**src/rtl/ps2_scan_code_receiver.sv**
```systemverilog
// PS/2 keyboard scan-code receiver.
//
// Synchronizes and de-glitches kb_clk/kb_data. It decodes one 11-bit frame
// (start, 8 data bits LSB-first, odd parity, stop) per byte. It keeps the last
// four accepted codes packed into a 32-bit word for the display controller.
//
// Optional feature: define PS2_BREAK_FILTER_EN to drop break sequences. With it
// defined, F0 arms a break, E0 is ignored, and the byte after F0 is dropped.
// Without it, every valid byte is pushed.
//
// Ports:
//   clk          system clock
//   reset_n      asynchronous active-low reset
//   kb_clk       PS/2 clock from keyboard (asynchronous)
//   kb_data      PS/2 data from keyboard (asynchronous)
//   scan_codes   last four accepted codes, newest in [7:0], oldest in [31:24]
//   scan_valid   one-cycle pulse when scan_codes updates
//   frame_error  one-cycle pulse on parity, stop or timeout error
module ps2_scan_code_receiver #(
  parameter int unsigned SYNC_STAGES    = 2,
  parameter int unsigned FILTER_LEN     = 4,
  parameter int unsigned TIMEOUT_CYCLES = 50000
) (
  input  logic        clk,
  input  logic        reset_n,
  input  logic        kb_clk,
  input  logic        kb_data,
  output logic [31:0] scan_codes,
  output logic        scan_valid,
  output logic        frame_error
);

  localparam int unsigned FiltW = $clog2(FILTER_LEN + 1);
  localparam int unsigned TmoW  = (TIMEOUT_CYCLES > 2) ? $clog2(TIMEOUT_CYCLES) : 1;

  typedef enum logic [1:0] {StIdle, StData, StParity, StStop} state_e;

  logic [SYNC_STAGES-1:0] clk_sync_q, data_sync_q;
  logic                   clk_s, data_s;
  logic                   filt_q, filt_d;
  logic [FiltW-1:0]       fcnt_q, fcnt_d;
  logic                   fall;

  state_e                 state_q, state_d;
  logic [2:0]             bit_cnt_q, bit_cnt_d;
  logic [7:0]             shift_q, shift_d;
  logic                   parity_q, parity_d;
  logic [TmoW-1:0]        tmo_q, tmo_d;
  logic                   tmo_hit;
  logic                   frame_ok;
  logic [31:0]            codes_q, codes_d;
  logic                   valid_q, valid_d;
  logic                   error_q, error_d;
`ifdef PS2_BREAK_FILTER_EN
  logic                   brk_q, brk_d;
`endif

  assign clk_s  = clk_sync_q[SYNC_STAGES-1];
  assign data_s = data_sync_q[SYNC_STAGES-1];

  // Glitch filter: filt follows clk_s only after FILTER_LEN consecutive disagreeing samples.
  always_comb begin
    filt_d = filt_q;
    fcnt_d = '0;
    if (clk_s != filt_q) begin
      if (fcnt_q == FiltW'(FILTER_LEN - 1)) begin
        filt_d = clk_s;
      end else begin
        fcnt_d = fcnt_q + 1'b1;
      end
    end
  end

  assign fall = filt_q & ~filt_d;

  assign tmo_hit = (state_q != StIdle) && !fall && (tmo_q == TmoW'(TIMEOUT_CYCLES - 1));

  // Odd parity over data plus parity bit, and the stop bit must be high.
  assign frame_ok = data_s & (^{shift_q, parity_q});

  always_comb begin
    state_d   = state_q;
    bit_cnt_d = bit_cnt_q;
    shift_d   = shift_q;
    parity_d  = parity_q;
    codes_d   = codes_q;
    valid_d   = 1'b0;
    error_d   = 1'b0;
`ifdef PS2_BREAK_FILTER_EN
    brk_d     = brk_q;
`endif

    if (state_q == StIdle || fall || tmo_hit) begin
      tmo_d = '0;
    end else begin
      tmo_d = tmo_q + 1'b1;
    end

    unique case (state_q)
      StIdle: begin
        if (fall && !data_s) begin
          state_d   = StData;
          bit_cnt_d = '0;
        end
      end
      StData: begin
        if (fall) begin
          shift_d   = {data_s, shift_q[7:1]};
          bit_cnt_d = bit_cnt_q + 3'd1;
          if (bit_cnt_q == 3'd7) state_d = StParity;
        end
      end
      StParity: begin
        if (fall) begin
          parity_d = data_s;
          state_d  = StStop;
        end
      end
      StStop: begin
        if (fall) begin
          state_d = StIdle;
          if (!frame_ok) begin
            error_d = 1'b1;
          end else begin
`ifdef PS2_BREAK_FILTER_EN
            if (shift_q == 8'hF0) begin
              brk_d = 1'b1;
            end else if (shift_q == 8'hE0) begin
              // Extended prefix carries no key information.
            end else if (brk_q) begin
              brk_d = 1'b0;
            end else begin
              codes_d = {codes_q[23:0], shift_q};
              valid_d = 1'b1;
            end
`else
            codes_d = {codes_q[23:0], shift_q};
            valid_d = 1'b1;
`endif
          end
        end
      end
      default: state_d = StIdle;
    endcase

    // Keyboard went silent mid-frame: drop the partial byte.
    if (tmo_hit) begin
      state_d = StIdle;
      error_d = 1'b1;
    end
  end

  always_ff @(posedge clk or negedge reset_n) begin
    if (!reset_n) begin
      clk_sync_q  <= '1;
      data_sync_q <= '1;
      filt_q      <= 1'b1;
      fcnt_q      <= '0;
      state_q     <= StIdle;
      bit_cnt_q   <= '0;
      shift_q     <= '0;
      parity_q    <= 1'b0;
      tmo_q       <= '0;
      codes_q     <= '0;
      valid_q     <= 1'b0;
      error_q     <= 1'b0;
`ifdef PS2_BREAK_FILTER_EN
      brk_q       <= 1'b0;
`endif
    end else begin
      clk_sync_q  <= {clk_sync_q[SYNC_STAGES-2:0], kb_clk};
      data_sync_q <= {data_sync_q[SYNC_STAGES-2:0], kb_data};
      filt_q      <= filt_d;
      fcnt_q      <= fcnt_d;
      state_q     <= state_d;
      bit_cnt_q   <= bit_cnt_d;
      shift_q     <= shift_d;
      parity_q    <= parity_d;
      tmo_q       <= tmo_d;
      codes_q     <= codes_d;
      valid_q     <= valid_d;
      error_q     <= error_d;
`ifdef PS2_BREAK_FILTER_EN
      brk_q       <= brk_d;
`endif
    end
  end

  assign scan_codes  = codes_q;
  assign scan_valid  = valid_q;
  assign frame_error = error_q;

endmodule
```
**config.mk**
```make
export PLATFORM = ihp-sg13g2
export DESIGN_NAME = ps2_scan_code_receiver
export DESIGN_NICKNAME = d
export VERILOG_FILES = /design/src/rtl/ps2_scan_code_receiver.sv
export SDC_FILE = /design/constraint.sdc
export NUM_CORES = 1
export LEC_CHECK = 0
export ABC_AREA = 1
export BUFFER_PORTS_ARGS = -buffer_cell sg13g2_buf_2
export CORE_MARGIN = 18
export CORE_UTILIZATION = 61
export CTS_CLUSTER_SIZE = 8
export DETAILED_ROUTE_END_ITERATION = 7
export GPL_ROUTABILITY_DRIVEN = 0
export PLACE_DENSITY = 0.87
export SLEW_MARGIN = 20
export SYNTH_ARGS = -nofsm -noshare
export SYNTH_HDL_FRONTEND = slang
export SYNTH_SLANG_ARGS = --single-unit
```
**constraint.sdc**
```tcl
create_clock -name clk -period 2.02 [get_ports clk]
set_input_delay 0.303 -clock clk [delete_from_list [all_inputs] [get_ports clk]]
set_output_delay 0.303 -clock clk [all_outputs]
set_load 0.02 [all_outputs]
```
**After elaboration in Yosys (flattened, before gate mapping)**

Cells that the tools add are included.

- Register bits after elaboration: 72
- Input bits: 4
- Output and inout bits: 34
- Word-level logic and storage cells: 70

- $add $sub $neg: 3
- Eq/ne operators: 14
- Mux-type cells: 22
- Bitwise gates (word level): 3
- Reductions and logical operators: 16

Operators with widths:

| operator | count |
|---|---|
| $add A16 B1 Y16 const B | 1 |
| $eq A16 B16 Y1 const B | 1 |
| $mux W16 | 1 |
| $mux W2 | 6 |
| $mux W3 | 4 |
| $ne A3 B3 Y1 const B | 4 |
| $mux W1 | 9 |
| $reduce_xor A9 Y1 | 1 |
| $pmux W2 S4 | 1 |
| $add A3 B1 Y3 const B | 2 |
| $pmux W3 S2 | 1 |
| $reduce_and A3 Y1 | 2 |
| $reduce_and A5 Y1 | 1 |
| $eq A2 B2 Y1 const B | 2 |
| $reduce_and A2 Y1 | 2 |
| $reduce_bool A2 Y1 | 2 |
| $eq A3 B2 Y1 const B | 1 |
| $eq A3 B3 Y1 const B | 1 |
| $logic_and A1 B1 Y1 | 3 |
| $ne A3 B2 Y1 const B | 1 |
| $and A1 B1 Y1 | 2 |
| $eq A2 B1 Y1 const B | 1 |
| $logic_not A1 Y1 | 2 |
| $logic_not A2 Y1 | 1 |
| 5 further kinds | 6 |

**Depth between registers and ports, before layout**

Gate-level depths: netlist of run 1.

- Depth in word-level cells: 10
- Depth in mapped cells: 11
- Depth with buffers taken out: 11

**Worst setup path after synthesis of run 1**

OpenSTA, ideal clock, no wires.

- Path type: register to register
- Start: register tmo_q[0]
- End: register tmo_q[15]
- Setup time: 119 ps
- Data arrival time: 1162 ps
- Data required time: 1901 ps
- Path slack: 739 ps
- Stages on the path, launching flop included: 10
- Path buffers: 0
- Clock period less this slack: 1281 ps
- Cell sequence: dfrbpq_1 nand2_2 nor3_2 nand4_1 nor3_2 nand3_1 nor3_2 nand2_2 nand2b_2 nor2b_2

- Longest elaborated chain between the ends: 4
- Elaborated cells between the ends (all ways): 5
- Those cells by class: add/sub (1); eq/ne (1); mux (1); reduce/logical (2)

Ends and longest elaborated chain:

| what | line | RTL |
|---|---|---|
| start, declared | 48 | `logic [TmoW-1:0] tmo_q, tmo_d;` |
| start signal, assigned | 179 | `tmo_q <= tmo_d;` |
| branches (longest 3 deep; another with $add A16 B1 Y16) | - |  |
| $mux W16 * | 93 | `if (state_q == StIdle \|\| fall \|\| tmo_hit) begin` |
| via tmo_d[15] | 48 |  |

Mark *: on every way through the listed nets, which the timed path passes.
A chain may end at the register's enable or synchronous reset.

**Final worst setup path of run 1**

- Start: register fcnt_q[1]
- End: register codes_q[25], in the netlist scan_codes[25]

- Longest elaborated chain between the ends: 6

Ends and longest elaborated chain:

| what | line | RTL |
|---|---|---|
| start, declared | 41 | `logic [FiltW-1:0] fcnt_q, fcnt_d;` |
| start signal, assigned | 174 | `fcnt_q <= fcnt_d;` |
| $eq A3 B2 Y1 | 66 | `if (fcnt_q == FiltW'(FILTER_LEN - 1)) begin` |
| $mux W1 | 66 |  |
| $mux W1 | 65 | `if (clk_s != filt_q) begin` |
| $not A1 Y1 | 74 | `assign fall = filt_q & ~filt_d;` |
| $and A1 B1 Y1 | 74 |  |
| $reduce_and A3 Y1 (no source line) | - |  |
| end signal, assigned | 180 | `codes_q <= codes_d;` |
| end, declared | 51 | `logic [31:0] codes_q, codes_d;` |

No other way between the ends.

==> summary.txt, run 1 <==
STA
  • Final Hold Slack: 75.2 ps
  • Fmax achieved: 600 MHz
  • Endpoints failing setup: 0
  • Hold Violations, Final: 0
  • Min Tclk post-route: 1670 ps
  • Tcrit/Tclk final: 0.825
  • Relative slew margins: 0.904
  • Clk_skew: 5.43 ps
  • Setup TNS: 0 ps
  • Slew Viols, Final: 0
  • RSZ-0062 raised after global routing: no
  • Max-fanout violation count: 1
  • Worst Tran Pin Value: 242 ps

Final layout
  • Share of layout cells above drive strength 1: 0.159
  • Antenna Cells: 0
  • Post-Layout Cell Count: 395
  • Final instance area: about 6400 µm²
  • Area growth from synthesis to layout: 16.3%
  • Final #Nets: 393
  • Register Area: approximately 3500 µm²
  • Multi-input logic area: 1600 µm²
  • Fillers: 322

Clocking
  • Resize count post-CTS: 0
  • CTS max path bufs: 2
  • CTS clk-pin slew, worst paths: 30 ps
  • Worst-Skew Late Latency: 330 ps
  • Hold buffer count at cts: 0
  • Htree depth: 4
  • Post-CTS Setup Inserts: 0
  • Total CTS buffers: 17
  • TritonCTS clock tree: built
  • Clk sink count: between 70 and 80
  • Root Buffer: buf_4

Outcome
  • Outcome: finished with violations
  • Failing checks: max-fanout violations

Die
  • Well tap count: 0
  • Core area: 8530 µm²
  • DIE HEIGHT: approximately 130 µm
  • FP Rows: 24
  • Overall die width: between 100 and 150 µm
  • DIE AREA: 17100 µm²
  • Starting Density: 0.642
  • I/O pin count: 38

Drt
  • Vias per inst: 5.97
  • Wire length on Metal2: 5100 µm
  • Metal4 wire len: 408 µm
  • Initial DRT Pass Iterations: 4
  • Initial DRC count: 151
  • DRC: 0
  • Final WL: 8990 µm
  • Metal3 routed WL: 3480 µm
  • Highest routed layer: Metal4
  • Post-route ant nets: 0
  • Drt wl/cell: between 20 and 25 µm
  • DR vias: 2360

Yosys
  • Syn_area_per_cell: 17.3 µm²
  • Post-Syn Area: 5480 µm²
  • Seq cells post-synth: 72
  • Commonest cells in the netlist: dfrbpq_1, inv_1, nand2_1
  • Syn. warnings: 1
  • Net Count, Synth: 320
  • Cell taking the most area after synthesis: dfrbpq_1
  • Most common cell in the netlist: dfrbpq_1
  • Ys flop type: dfrbpq_1
  • Synthesized instance count: 316
  • Sequential-to-total area share from yosys stat: 0.644
  • Share of the synthesized area in the top cell type: 0.644
  • Synth cell types: 23
  • Largest cells by area after synthesis: dfrbpq_1, nand2_1, o21ai_1, inv_1, nor2_1

Setup path
  • Crit path DAT: 1860 ps
  • Critical path peak fanout: 8
  • Setup crit start: fcnt_q[1]$_DFF_PN0_
  • Startpoint types: flip-flop
  • CP Data Required Time: roughly 2200 ps
  • Path type of the worst setup path: reg -> reg
  • Setup crit end kind: flip-flop
  • Critical R2R Launch: fcnt_q[1]$_DFF_PN0_

Global route
  • GRT overflow: 0
  • First-pass GRT wire length: 14700 µm
  • Initial antenna violation count: 0
  • Total global-route track usage: 0.0782
  • Vias in the first global route: 2325
  • Largest net degree at the start of global routing: 17

Pwr
  • P_leak: 182 nW
  • Max VDD drop: 3.69 mV
  • Power Density: between 400 and 500 nW/µm²

Flow run
  • Maxcap violations: 0

Placement
  • Post-Place Cells: 370
  • Buffers on Ports: 37
  • Placed Area: 5940 µm²
  • Hpwl dp: 6590 µm

Worst hold path
  • Hold crit path type: in -> reg
  • HP Start: kb_clk
==> metal layers <==
layer	vias up	GRT usage
Metal5	-	0
Metal3	68	0.105
Metal4	0	0.00383
Metal1	1218	-
Metal2	1074	0.219
==> registers in the layout, indices dropped and copies added, names as in the netlist <==
name	flops
scan_codes	32
tmo_q	16
shift_q	8
bit_cnt_q	3
fcnt_q	3
clk_sync_q	2
data_sync_q	2
state_q	2
filt_q	1
frame_error	1
parity_q	1
scan_valid	1
==> critical path: stages (launching register included) <==
cell,delay [ps]
dfrbpq_1,200
nand2_1,90
nor2_1,120
nand2_1,90
nor2_1,150
inv_1,120
nor2_1,120
nand2_1,200
buf_2,160
buf_1,140
o21ai_1,130
==> cells in the final DEF (no fill, tap or decap), drive strengths merged <==
| master | count |
|---|---|
| xor2 | 1 |
| nor4 | 1 |
| nor3 | 19 |
| nand4 | 3 |
| nand2b | 2 |
| buf | 80 |
| a21oi | 13 |
| dfrbpq | 72 |
| nor2 | 38 |
| nand3 | 3 |
| nor2b | 3 |
| or4 | 1 |
| nand2 | 51 |
| and2 | 2 |
| o21ai | 39 |
| xnor2 | 7 |
| inv | 59 |
| a22oi | 1 |
==> worst paths after layout <==
kind | slack, ps | endpoint | cells past startpoint
worst max-delay path | 350 | scan_codes[25]$_DFFE_PN0P_ | 10
worst min-delay path | 80 | clk_sync_q[0]$_DFF_PN1_ | 2
worst max register to register | 350 | scan_codes[25]$_DFFE_PN0P_ | 10
worst min register to register | 190 | data_sync_q[1]$_DFF_PN1_ | 0
max in group asynchronous | 1300 | scan_valid$_DFF_PN0_ | 4
min in group asynchronous | 160 | shift_q[7]$_DFFE_PN0P_ | 1
==> stage by stage <==
| step | total power [mW] | worst slack (ps) | utilization |
|---|---|---|---|
| after global placement | 2.07 | 618 | 0.696 |
| after floorplan | 2.04 | 739 | - |
| after detailed placement | 2.08 | 494 | 0.696 |
| final | 3.05 | 353 | 0.747 |
| after global routing | 3.14 | 216 | 0.747 |
| after CTS | 3.06 | 396 | 0.747 |
==> report_power, final <==
| group | switching, mW | internal (mW) |
|---|---|---|
| registers | 0.0154 | 1.97 |
| logic | 0.0532 | 0.0234 |
| clock network | 0.378 | 0.608 |
==> area by class of cell <==
type,count,area share
inverter,51,0.0436
multi-input combinational,184,0.252
sequential,72,0.554
clock inverter,8,0.00683
timing repair buffer,63,0.0829
clock buffer,17,0.0615
==> cell families (layout without fill, tap and decap cells) <==
logic type,after synthesis,in the layout,synth area share
DFF,72,72,0.644
xor gates and xnor gates,8,8,0.0212
buffers and inverters,60,139,0.0636
and+or+nand+nor,123,123,0.183
AOI/OAI and AO/OA,53,53,0.0881
Note: power is estimated with default switching activity, not from simulation.
==> run 2: changes to the inputs <==
Settings changed: CORE_UTILIZATION 61 to 51, PLACE_DENSITY 0.87 to 0.77.
Clock period 2.02 ns to 1.5 ns, I/O delays scaled along.
==> run 2 against run 1 <==
The flow still finishes with violations (max-fanout violations). Via count shrank 3.6%. Fmax grew 26%. Critical path depth shrank 1. Global-route usage shrank 1.6 points. First-iteration DRC count shrank 13%. Critical path type unchanged. Highest routed layer unchanged.
==> summary.txt, run 2 (synthesis results as in run 1) <==
Final layout
  • Share of layout cells above drive strength 1: 0.175 (was 0.159)
  • Final instance area: 6500 µm² (was 6370 µm²)
  • Post-Layout Cell Count: 406 (was 395)
  • Commonest non-fill, non-tap cell in the layout: dfrbpq_1 (unchanged)
  • Fillers: 516 (was 322)
  • Max FFs per register: 32 (unchanged)
  • Antenna Cells: 0 (unchanged)
  • Commonest non-fill, non-tap cells in the layout: dfrbpq_1, inv_1, nand2_1, buf_2, o21ai_1 (was dfrbpq_1, inv_1, nand2_1, o21ai_1, buf_2)
  • Area growth from synthesis to layout: 18.6% (was 16.3%)
  • Core Util, Final: 0.617 (was 0.747)
  • Final #Nets: 404 (was 393)

Pwr
  • Internal: 3.51 mW (was 2.60 mW)
  • Total power: 4.10 mW (was 3.05 mW)
  • Comb pwr share: 0.025 (about the same)
  • P_leak: 292 nW (was 182 nW)
  • Switching Fraction: 0.144 (was 0.146)
  • Clock power share: 0.323 (about the same)
  • Flop pwr share: 0.653 (was 0.652)
  • Power Density: 631 nW/µm² (was 479 nW/µm²)
  • Max VDD drop: 7.98 mV (was 3.69 mV)
  • P_sw: 0.589 mW (was 0.447 mW)

Placement
  • Buffers on Ports: 37 (unchanged)
  • Post-Place Cells: 379 (was 370)
  • Hpwl dp: 6310 µm (was 6590 µm)
  • Placed Area: 6020 µm² (was 5940 µm²)
  • Pre-CTS setup slack: 95.7 ps (was 494 ps)

Clocking
  • Htree depth: 4 (unchanged)
  • Worst-Skew Late Latency: 340 ps (was 330 ps)
  • TritonCTS clock tree: built (unchanged)
  • Clk sink count: 72 (unchanged)
  • Total CTS buffers: 17 (unchanged)
  • CTS clk-pin slew, worst paths: 30 ps (about the same)
  • Post-CTS Setup Inserts: 0 (unchanged)
  • CTS max path bufs: 2 (unchanged)
  • Root Buffer: buf_4 (unchanged)

Global route
  • Vias in the first global route: 2272 (was 2325)
  • Initial antenna violation count: 0 (unchanged)
  • First-pass GRT wire length: 13600 µm (was 14700 µm)
  • GRT overflow: 0 (unchanged)
  • Largest net degree at the start of global routing: 17 (unchanged)
  • Total global-route track usage: 0.0621 (was 0.0782)

Drt
  • Post-route ant nets: 0 (unchanged)
  • Initial DRT Pass Iterations: 5 (was 4)
  • DRC: 0 (unchanged)
  • Vias per inst: 5.60 (was 5.97)
  • DR vias: 2275 (was 2360)
  • Final WL: 8270 µm (was 8990 µm)
  • Initial DRC count: 131 (was 151)
  • Drt wl/cell: 20.4 µm (was 22.7 µm)

Die
  • FP Rows: 27 (was 24)
  • Starting Density: 0.520 (was 0.642)
  • Overall die width: 140 µm (was 131 µm)
  • Well tap count: 0 (unchanged)
  • DIE AREA: 19500 µm² (was 17100 µm²)
  • I/O pin count: 38 (unchanged)
  • Core area: 10500 µm² (was 8530 µm²)
  • DIE HEIGHT: 140 µm (was 131 µm)

STA
  • Clk_skew: 7.15 ps (was 5.43 ps)
  • Setup TNS: 0 ps (unchanged)
  • Relative slew margins: 0.911 (was 0.904)
  • Tcrit/Tclk final: 0.882 (was 0.825)
  • Worst Tran Pin Value: 223 ps (was 242 ps)
  • Min Tclk post-route: 1320 ps (was 1670 ps)
  • Hold Violations, Final: 0 (unchanged)
  • Slew Viols, Final: 0 (unchanged)
  • Fmax achieved: 756 MHz (was 600 MHz)
  • Endpoints failing setup: 0 (unchanged)
  • Final Hold Slack: 193 ps (was 75.2 ps)
  • Final worst slack: 178 ps (was 353 ps)
  • Max-fanout violation count: 1 (unchanged)

Outcome
  • Outcome: finished with violations (unchanged)
  • Failing checks: max-fanout violations (unchanged)

Setup path
  • Flop2flop setup slack: 180 ps (was 350 ps)
  • Startpoint types: flip-flop (unchanged)
  • CP Data Required Time: 1710 ps (was 2210 ps)
  • Crit path DAT: 1540 ps (was 1860 ps)
  • Path type of the worst setup path: reg -> reg (unchanged)
  • Setup crit end kind: flip-flop (unchanged)
  • Critical path peak fanout: 4 (was 8)

Flow run
  • Maxcap violations: 0 (unchanged)

Worst hold path
  • Hold crit path type: reg -> reg (was in -> reg)
## run 2: cell count changes in the layout (fill, tap and decap cells not counted)
cell	delta
nand2_2	+1
nor2_1	-1
buf_4	+2
dlygate4sd3_1	+2
nor2_2	+1
buf_1	+3
nand2_1	-1
buf_2	+4
## run 2: final timing paths
| path | to | depth (start not counted) | start |
|---|---|---|---|
| min | data_sync_q[1]$_DFF_PN1_ | 0 | data_sync_q[0]$_DFF_PN1_ |
| max | tmo_q[15]$_DFF_PN0_ | 9 | tmo_q[0]$_DFF_PN0_ |
| min reg2reg | data_sync_q[1]$_DFF_PN1_ | 0 | data_sync_q[0]$_DFF_PN1_ |
| min in group asynchronous | bit_cnt_q[2]$_DFFE_PN0P_ | 2 | reset_n |
| max reg2reg | tmo_q[15]$_DFF_PN0_ | 9 | tmo_q[0]$_DFF_PN0_ |
| max in group asynchronous | scan_codes[7]$_DFFE_PN0P_ | 3 | reset_n |
## run 2: area by class of cell
class / count / area (µm²) / share of cell area
clock buffer: 17 / 392 / 0.0603
clock inverter: 8 / 43.5 / 0.00670
inverter: 51 / 278 / 0.0427
multi-input combinational: 184 / 1610 / 0.248
sequential: 72 / 3530 / 0.543
timing repair buffer: 74 / 648 / 0.0997
## run 2: power groups by stage
stage               sequential, mW  clock [mW]  combinational (mW)
finish                        2.68        1.32               0.102
global route                  2.68        1.44               0.115
CTS                           2.67        1.34               0.102
detailed placement            2.70           0              0.0978
global placement              2.70           0              0.0955
floorplan                     2.70           0              0.0517
## run 2: repair_timing
| item | CTS | global route |
|---|---|---|
| endpoints found under the hold margin | 2 | 0 |
| resized for setup | 0 | 2 |
| endpoints found under the setup margin | 0 | 31 |
| hold buffers | 2 | 0 |
## run 2: per-layer routing
metal,routed length [µm],vias to the layer above,track usage
Metal1,-,1236,-
Metal2,4550,1003,0.162
Metal3,3550,36,0.0942
Metal4,165,0,0.000723
Metal5,0,-,0
## run 2: worst max-delay path: stages, from the launching register on
cell and delay [ps]:
dfrbpq_1 200, nand2_2 70, nor3_2 90, nand4_1 160, nor3_2 160, nand3_1 150
nor3_2 160, nand2_2 80, nand2b_2 30, nor2b_2 90
